<file path="config.mk">
export PLATFORM = ihp-sg13g2
export DESIGN_NAME = modport_fifo
export DESIGN_NICKNAME = d
export VERILOG_FILES = /design/src/rtl/modport_fifo.sv
export SDC_FILE = /design/constraint.sdc
export NUM_CORES = 1
export LEC_CHECK = 0
export ABC_CLOCK_PERIOD_IN_PS = 2800
export BUFFER_PORTS_ARGS = -buffer_cell sg13g2_buf_1
export CAP_MARGIN = 25
export CORE_MARGIN = 22
export CORE_UTILIZATION = 35
export CTS_CLUSTER_SIZE = 7
export DETAILED_ROUTE_END_ITERATION = 10
export HOLD_SLACK_MARGIN = 0.1
export PLACE_DENSITY = 0.48
export RECOVER_POWER = 100
export SYNTH_ARGS = -nofsm -noshare
export SYNTH_HDL_FRONTEND = slang
export SYNTH_SLANG_ARGS = --single-unit
</file>
<file path="constraint.sdc">
create_clock -name clk -period 2.8 [get_ports clk]
set_input_delay 0.28 -clock clk [delete_from_list [all_inputs] [get_ports clk]]
set_output_delay 0.28 -clock clk [all_outputs]
set_load 0.005 [all_outputs]
</file>
<file path="src/rtl/modport_fifo.sv">
// modport_fifo: single-clock FIFO with wrap-bit pointers, registered read data,
// and full/empty flags decoded from the pointer registers alone.
module modport_fifo #(
   parameter int DATA_WIDTH = 8,
   parameter int DEPTH      = 8
) (
   input  logic                  clk,
   input  logic                  rst,
   input  logic                  wr_en,
   input  logic [DATA_WIDTH-1:0] data_in,
   input  logic                  rd_en,
   output logic [DATA_WIDTH-1:0] data_op,
   output logic                  full,
   output logic                  empty
);
   localparam int AW = $clog2(DEPTH);
   logic [DATA_WIDTH-1:0] r_mem [DEPTH];
   logic [AW:0]           r_wptr, r_rptr;
   logic [DATA_WIDTH-1:0] r_data;
   logic                  w_wr, w_rd;
   // flags look only at registered pointers, so strobes never reach them combinationally
   assign empty   = r_wptr == r_rptr;
   assign full    = (r_wptr[AW-1:0] == r_rptr[AW-1:0]) && (r_wptr[AW] != r_rptr[AW]);
   assign w_wr    = wr_en && !full;
   assign w_rd    = rd_en && !empty;
   assign data_op = r_data;
   always_ff @(posedge clk)
      if (w_wr && !rst) r_mem[r_wptr[AW-1:0]] <= data_in;
   always_ff @(posedge clk) begin
      if (rst) begin
         r_wptr <= '0;
         r_rptr <= '0;
         r_data <= '0;
      end else begin
         if (w_wr) r_wptr <= r_wptr + 1'b1;
         if (w_rd) begin
            r_data <= r_mem[r_rptr[AW-1:0]];
            r_rptr <= r_rptr + 1'b1;
         end
      end
   end
endmodule

</file>
==> results of run 1 <==
-- layout make-up --
| type | count | area (sq um) |
|---|---|---|
| Sequential cell | 80 | 3920 |
| Clock buffer | 17 | 749 |
| Fill cell | 1091 | 10800 |
| Timing Repair Buffer | 42 | 305 |
| Tie cell | 80 | 581 |
| Inverter | 6 | 32.7 |
| Multi-Input combinational cell | 161 | 2650 |
-- layout by cell type (no fill, tap or decap) --
cell and instances:
or3_1 3, nand4_1 4, nor4_1 3, nor2_1 1, a21o_1 2, buf_1 42
mux2_1 73, o21ai_1 5, nor2b_1 1, xnor2_1 4, xor2_1 1, or4_1 2
nand3_1 5, mux4_1 16, dfrbpq_1 80, a21oi_1 15, inv_1 6, nand3b_1 1
buf_16 16, nor3_1 19, nand2_1 2, tiehi 80, buf_8 1, nand2b_1 3
and2_1 1
-- per-stage QoR --
step,cell area (sq um),instances,worst slack (ps),hold slack [ps]
6_report,8240,386,963,181
5_1_grt,8240,386,733,180
4_1_cts,8290,386,1020,180
3_5_place_dp,7540,369,1120,278
3_3_place_gp,7540,369,1150,277
2_1_floorplan,7410,345,1580,272
-- flip-flops by register name, indices dropped and copies added (netlist names) --
signal and count:
r_rptr 4, r_mem 64, r_wptr 4, data_op 8
-- power breakdown --
| group | internal, mW | total [mW] | switching [mW] |
|---|---|---|---|
| Combinational | 0.176 | 0.301 | 0.125 |
| Clock | 0.853 | 1.22 | 0.361 |
| Sequential | 1.73 | 1.78 | 0.0491 |
| Total | 2.76 | 3.30 | 0.535 |
-- worst max-delay path by stage --
stage                    from     endpoint  cells after the start
global route        r_rptr[1]  r_mem[1][0]                      7
global placement    r_wptr[2]    r_rptr[1]                      7
CTS                 r_wptr[2]        empty                      4
floorplan           r_wptr[2]  r_mem[3][0]                      7
detailed placement  r_wptr[2]   data_op[0]                      7
finish              r_rptr[1]  r_mem[1][7]                      7
-- kinds of logic (layout without fill, tap and decap cells) --
group           after synthesis  in the layout  share of synthesized area (%)
mux                          89             89                           28.3
flops                        80             80                           57.3
simple gates                 45             45                           6.92
buf+inv                      24             65                           3.32
compound gates               22             22                           3.02
xor+xnor                      5              5                           1.06
other cells                   1             80                          0.106
-- synthesized netlist by cell type, types with 4 or more instances --
library cell / count / area share [%]
a21oi_1: 15 / 2.0
o21ai_1: 5 / 0.66
buf_2: 6 / 0.80
buf_1: 9 / 0.95
mux2_1: 73 / 19
xnor2_1: 4 / 0.85
nand4_1: 4 / 0.64
dfrbpq_1: 80 / 57
nand3_1: 5 / 0.66
inv_1: 5 / 0.40
mux4_1: 16 / 8.9
nor3_1: 19 / 2.5
-- critical path, delay by kind of cell (launching register included) --
kind,cells,cell delay (ps)
flip-flops,1,260
multiplexers,1,190
buffers and inverters,3,560
AND/OR/NAND/NOR,2,570
XOR/XNOR,1,130
-- layer usage --
metal | GRT usage [%] | share of wire [%]
Metal2 | 11.9 | 51
Metal3 | 8.74 | 49
Metal4 | 0 | 0.37
Metal5 | 0 | 0
==> flow_summary.ini, run 1 <==
[routing]
routed-wl-metal3_um = 5720
firstDrtPassIters = 4
drt_wl_total_um = 11800
vias_per_cell = 5.89
vias = 2275
drc = 0
dr_wl_metal4_um = 44
ant_nets = 0
wl_metal2_um = 6000
wl_per_cell_um = 30.5
drt_iter0_drc = 49

[run_status]
status = finished, violations left
failed_checks = fanout limit

[die]
dieArea_sq_um = 33800
core_area_sq_um = 19000
placementRows = 36
start_util_pct = 36.0
taps = 0
io_pins = 22
die_x_um = 184
die_y_um = 184

[worst_hold_path]
hp-start = rst
hold_path.class = in2reg
whs_endpoint = r_wptr[2]
min_delay_path_depth = 2

[timing]
worst_slew_pin_slew_ps = 552
clock.fmax_mhz = 544
clock-skew-final_ps = 3.42
setup-tns-final_ps = 0
final_hold_viol_count = 0
rsz0062_at_grt = false
slew_headroom_pct = 78.0
report.final.slew_viol_count = 0
setup_violations = 0
drv_fanout = 1
period_needed_ps = 1840
period_share_pct = 65.6

[worst_setup_path]
end_kind = flop
crit_top_cell = buf_1
crit_slowest_cell = nor4_1
reg2reg_depth = 7
crit_chain = xnor2_1 -> nand4_1 -> buf_1 -> inv_1 -> nor4_1 -> buf_1 -> mux2_1
start_kind = flop
r2r_slack_ps = 960
reg2reg_from = r_rptr[1]
worst_r2r_endpoint = r_mem[1][7]
required_ps = 2970
crit_type = reg2reg
crit_arrival_ps = 2010
path_max_fanout = 8
max_stage_delay_ps = 480

[grt]
antenna_found_initial = 0
grt.total_usage_pct = 5.08
grt_pass1_vias = 2610
gr-total-overflow = 0
grt_max_degree = 17
grt_pass1_wl_um = 18300

[finish]
area_growth_pct = 20.5
fin_util_pct = 43.4
diodes = 0
finalNetCount = 400
drive_gt1_share_pct = 4.40

[logic_synthesis]
synthCells = 266
syn-mean-instance-area_sq_um = 25.7
ys_seq_elements = 80
synth.distinct_cells = 27
synth_ff_type = dfrbpq_1
yosysSeqAreaShare_pct = 57.3
yosys_warnings = 1
synth_area_sq_um = 6840

[job]
max-cap-violations = 0

[placed_design]
io_buffers = 21
place.gp.congestion = 0.473
post-dp-hpwl_um = 8450

[clock_tree]
cts_tree = built
cts_resized = 0
path_clk_slew_ps = 30
clock_latency_ps = 290
cts_inserted_buffers = 17
htreeDepth = 4
hold_buffers = 0
clk_path_buf_depth = 2
root_buffer = buf_8
cts_setup_buffers = 0
cts_num_sinks = 80

[power]
p_leak_nw = 724
power_density_nw_per_um2 = 400
power_mw = 3.30
peakVddDrop_mv = 3.08
(Power assumes the default switching activity.)
==> inputs of run 2 (changes only) <==
--- a/config.mk
+++ b/config.mk
@@ -5,7 +5,7 @@
 export SDC_FILE = /design/constraint.sdc
 export NUM_CORES = 1
 export LEC_CHECK = 0
-export ABC_CLOCK_PERIOD_IN_PS = 2800
+export ABC_CLOCK_PERIOD_IN_PS = 1900
 export BUFFER_PORTS_ARGS = -buffer_cell sg13g2_buf_1
 export CAP_MARGIN = 25
 export CORE_MARGIN = 22
==> constraint.sdc (replaced) <==
create_clock -name clk -period 1.9 [get_ports clk]
set_input_delay 0.19 -clock clk [delete_from_list [all_inputs] [get_ports clk]]
set_output_delay 0.19 -clock clk [all_outputs]
set_load 0.005 [all_outputs]
==> run 2 against run 1 <==
Compared with the run above: the flow still finishes with violations (fanout limit); critical path depth down 1; die area stayed put; largest power group unchanged; critical endpoint is now r_mem[2][2]; largest cell class unchanged; hold slack lost 57 ps; clock-buffer cell count unchanged.
==> flow_summary.ini, run 2 (synthesis results as in run 1) <==
[run_status]
status = finished, violations left
failed_checks = fanout limit

[worst_setup_path]
crit_slowest_cell = nand3_1
max_stage_delay_ps = 630
crit_arrival_ps = 1860
required_ps = 2070
crit_chain = dlygate4sd3_1 -> buf_1 -> nand2b_1 -> nor3_1 -> nand3_1 -> mux2_1
crit_type = in2reg
start_kind = input port
end_kind = flop
path_max_fanout = 8

[clock_tree]
cts_tree = built
clock_latency_ps = 290
cts_resized = 0
cts_setup_buffers = 0
cts_inserted_buffers = 17
path_clk_slew_ps = 30
root_buffer = buf_8
htreeDepth = 4
cts_num_sinks = 80
clk_path_buf_depth = 2

[job]
max-cap-violations = 0

[power]
clkPwrFrac_pct = 36.9
p_sw_share_pct = 16.0
peakVddDrop_mv = 5.95
p_comb_share_pct = 9.1
p_leak_nw = 725
p_sw_uw = 778
p_int_mw = 4.07
pwr-share-seq_pct = 54.1
power_density_nw_per_um2 = 588

[die]
dieArea_sq_um = 33800
start_util_pct = 36.0
io_pins = 22
taps = 0
core_area_sq_um = 19000
placementRows = 36
die_x_um = 184
die_y_um = 184

[routing]
drc = 0
drt_wl_total_um = 11300
ant_nets = 0
vias = 2205
wl_per_cell_um = 29.4
drt_iter0_drc = 65
vias_per_cell = 5.71
firstDrtPassIters = 4

[timing]
setup-tns-final_ps = 0
clock.fmax_mhz = 590
rsz0062_at_grt = false
drv_fanout = 1
period_share_pct = 89.2
report.final.slew_viol_count = 0
slew_headroom_pct = 71.6
period_needed_ps = 1700
setup_violations = 0
final_hold_viol_count = 0
clock-skew-final_ps = 3.49
worst_slew_pin_slew_ps = 712

[finish]
finalNetCount = 400
area_growth_pct = 20.6
fin_cells = 386
drive_gt1_share_pct = 4.40
final_cell_mix = 80 x dfrbpq_1, 80 x tiehi, 73 x mux2_1
largest_reg_flops = 64
diodes = 0
design_area_sq_um = 8250

[grt]
gr-total-overflow = 0
grt_pass1_vias = 2502
grt_max_degree = 17
grt.total_usage_pct = 4.82
antenna_found_initial = 0
grt_pass1_wl_um = 17400

[placed_design]
io_buffers = 21
place.gp.congestion = 0.474
post-dp-hpwl_um = 8050
placed_cells = 368
dpl_cell_area_sq_um = 7540

[worst_hold_path]
hold_path.class = in2reg
-- run 2: changes by cell type in the layout (fill, tap and decap cells not counted), sizes merged --
cell | previous run | this run
buf | 59 | 58
dlygate4sd3 | 0 | 1
-- run 2: power groups by stage --
stage | registers (mW) | logic [mW] | clock network [mW]
2_1_floorplan | 2.62 | 0.349 | 0
3_3_place_gp | 2.64 | 0.440 | 0
3_5_place_dp | 2.64 | 0.444 | 0
4_1_cts | 2.62 | 0.449 | 1.82
5_1_grt | 2.64 | 0.489 | 1.88
6_report | 2.62 | 0.440 | 1.79
-- run 2: what timing repair did --
| action | CTS | global route |
|---|---|---|
| hold endpoints to repair | 1 | 0 |
| hold buffers | 1 | 0 |
| endpoints found under the setup margin | 0 | 0 |
-- run 2: routing by layer --
| layer | routed length, um | GRT usage (%) |
|---|---|---|
| Metal2 | 5860 | 11.2 |
| Metal3 | 5480 | 8.39 |
| Metal4 | 2 | 0 |
| Metal5 | 0 | 0 |
-- run 2: layout make-up --
class | count | area, sq um
fillers | 1090 | 10800
flip-flops and latches | 80 | 3920
multi-input cells | 161 | 2650
clock buffers | 17 | 749
tie cells | 80 | 581
repair buffers | 42 | 314
inverters | 6 | 32.7
-- run 2: worst max-delay path, delay by kind of cell --
family                 cells  cell delay (ps)
AND/OR/NAND/NOR            3              930
buffers and inverters      2              480
multiplexers               1              260
-- run 2: final timing paths --
kind / to / slack, ps / depth (start not counted) / startpoint
max: r_mem[2][2] / 200 / 6 / rst
min: r_wptr[0] / 120 / 3 / wr_en
max reg2reg: r_mem[7][0] / 260 / 6 / r_rptr[0]
min reg2reg: data_op[1] / 280 / 2 / data_op[1]
-- run 2: per-stage QoR --
stage | worst slack (ps) | power [mW] | hold WS [ps] | utilization, %
6_report | 205 | 4.85 | 124 | 43.4
5_1_grt | 55.0 | 5.00 | 142 | 43.4
4_1_cts | 173 | 4.89 | 112 | 43.7
3_5_place_dp | 252 | 3.09 | 278 | 39.6
3_3_place_gp | 262 | 3.08 | 275 | 39.6
2_1_floorplan | 678 | 2.96 | 272 | -
==> inputs of run 3 (changes only) <==
--- a/config.mk
+++ b/config.mk
@@ -5,11 +5,12 @@
 export SDC_FILE = /design/constraint.sdc
 export NUM_CORES = 1
 export LEC_CHECK = 0
-export ABC_CLOCK_PERIOD_IN_PS = 1900
+export ABC_CLOCK_PERIOD_IN_PS = 2100
 export BUFFER_PORTS_ARGS = -buffer_cell sg13g2_buf_1
 export CAP_MARGIN = 25
 export CORE_MARGIN = 22
 export CORE_UTILIZATION = 35
+export CTS_CLUSTER_DIAMETER = 50
 export CTS_CLUSTER_SIZE = 7
 export DETAILED_ROUTE_END_ITERATION = 10
 export HOLD_SLACK_MARGIN = 0.1
==> constraint.sdc (replaced) <==
create_clock -name clk -period 2.1 [get_ports clk]
set_input_delay 0.21 -clock clk [delete_from_list [all_inputs] [get_ports clk]]
set_output_delay 0.21 -clock clk [all_outputs]
set_load 0.005 [all_outputs]
==> run 3 against run 2 <==
Compared with the run above: the flow still finishes with violations (fanout limit); die area is the same; critical path depth did not move; core utilization shrank 0.11 points; flip-flop and latch count did not move; power is 9.4% lower; global-route usage is 0.13 points higher; sequential power fell by 9.5%; hold slack improved by 2.4 ps; cell count fell by 0.52%; critical path type is now reg2reg; largest power group unchanged; highest routed layer unchanged.
==> flow_summary.ini, run 3 (synthesis results as in run 1) <==
[run_status]
status = finished, violations left
failed_checks = fanout limit

[clock_tree]
cts_num_sinks = 80
hold_buffers = 0
root_buffer = buf_8
cts_resized = 0
clock_latency_ps = 290
cts_setup_buffers = 0
htreeDepth = 4
clk_path_buf_depth = 2
cts_inserted_buffers = 17
cts_tree = built
path_clk_slew_ps = 30

[routing]
vias = 2271
drt_wl_total_um = 11700
ant_nets = 0
routed-wl-metal3_um = 5560
vias_per_cell = 5.91
wl_metal2_um = 5990
firstDrtPassIters = 4
wl_per_cell_um = 30.4
dr_wl_metal4_um = 111
drt_iter0_drc = 89
drc = 0

[grt]
grt_pass1_vias = 2522
gr-total-overflow = 0
grt_pass1_wl_um = 18000
grt_max_degree = 17
antenna_found_initial = 0
grt.total_usage_pct = 4.95

[worst_setup_path]
reg2reg_depth = 6
start_kind = flop
required_ps = 2270
worst_r2r_endpoint = data_op[6]
crit_type = reg2reg
reg2reg_from = r_rptr[0]
r2r_slack_ps = 390
crit_arrival_ps = 1870
end_kind = flop
path_max_fanout = 8

[placed_design]
post-dp-hpwl_um = 8030
placed_cells = 367
place.gp.congestion = 0.478
io_buffers = 21
place_ws_ps = 359

[die]
taps = 0
core_area_sq_um = 19000
placementRows = 36
die_x_um = 184
dieArea_sq_um = 33800
io_pins = 22
start_util_pct = 36.0
die_y_um = 184

[timing]
setup_violations = 0
slew_headroom_pct = 70.7
clock.fmax_mhz = 586
period_share_pct = 81.2
final_hold_viol_count = 0
clock-skew-final_ps = 3.66
period_needed_ps = 1710
drv_fanout = 1
worst_slew_pin_slew_ps = 733
fin_ws_ps = 395
report.final.slew_viol_count = 0
setup-tns-final_ps = 0
rsz0062_at_grt = false

[power]
power_density_nw_per_um2 = 534
power_mw = 4.39
p_leak_nw = 729
peakVddDrop_mv = 3.28

[worst_hold_path]
hp-start = rst
min_delay_path_depth = 2
hold_path.class = in2reg
whs_endpoint = r_wptr[0]

[finish]
fin_cells = 384
drive_gt1_share_pct = 4.69
largest_reg_flops = 64
area_growth_pct = 20.3
diodes = 0
finalNetCount = 398
final_cell_mix = 80 x dfrbpq_1, 80 x tiehi, 73 x mux2_1

[job]
max-cap-violations = 0
==> run 3: final cells by class <==
type | count | area [sq um]
tie cells | 80 | 581
multi-input cells | 161 | 2650
repair buffers | 40 | 292
clock buffers | 17 | 749
fillers | 1078 | 10800
inverters | 6 | 32.7
flip-flops and latches | 80 | 3920
==> run 3: worst max-delay path by stage <==
| stage | from | end | cells after the start |
|---|---|---|---|
| final | r_rptr[0] | data_op[6] | 6 |
| after global routing | r_rptr[1] | r_mem[1][0] | 7 |
| after CTS | r_rptr[0] | data_op[1] | 6 |
| after detailed placement | r_rptr[0] | data_op[1] | 6 |
| after global placement | r_rptr[0] | data_op[1] | 6 |
| after floorplan | r_wptr[2] | r_mem[3][0] | 7 |
==> run 3: where the power goes <==
| part | internal, mW | switching (mW) | total [mW] |
|---|---|---|---|
| logic | 0.236 | 0.165 | 0.402 |
| registers | 2.31 | 0.0623 | 2.37 |
| clock network | 1.14 | 0.483 | 1.62 |
==> run 3: worst max-delay path, cell delays in order, from the launching register on <==
cell	delay [ps]
dfrbpq_1	220
buf_1	300
buf_1	410
mux4_1	330
mux2_1	130
nor3_1	110
nor3_1	70
==> run 3: per-stage QoR <==
stage	hold WS, ps	util [%]	area [sq um]
3_5_place_dp	281	39.6	7530
4_1_cts	121	43.5	8280
3_3_place_gp	278	39.6	7530
2_1_floorplan	272	-	7410
5_1_grt	115	43.3	8230
6_report	127	43.3	8230
==> run 3: routing by layer <==
metal	vias to the layer above	track usage (%)	share of wire [%]
Metal5	-	0	0
Metal4	0	0	0.95
Metal3	17	8.37	48
Metal2	1030	11.8	51
Metal1	1224	-	-
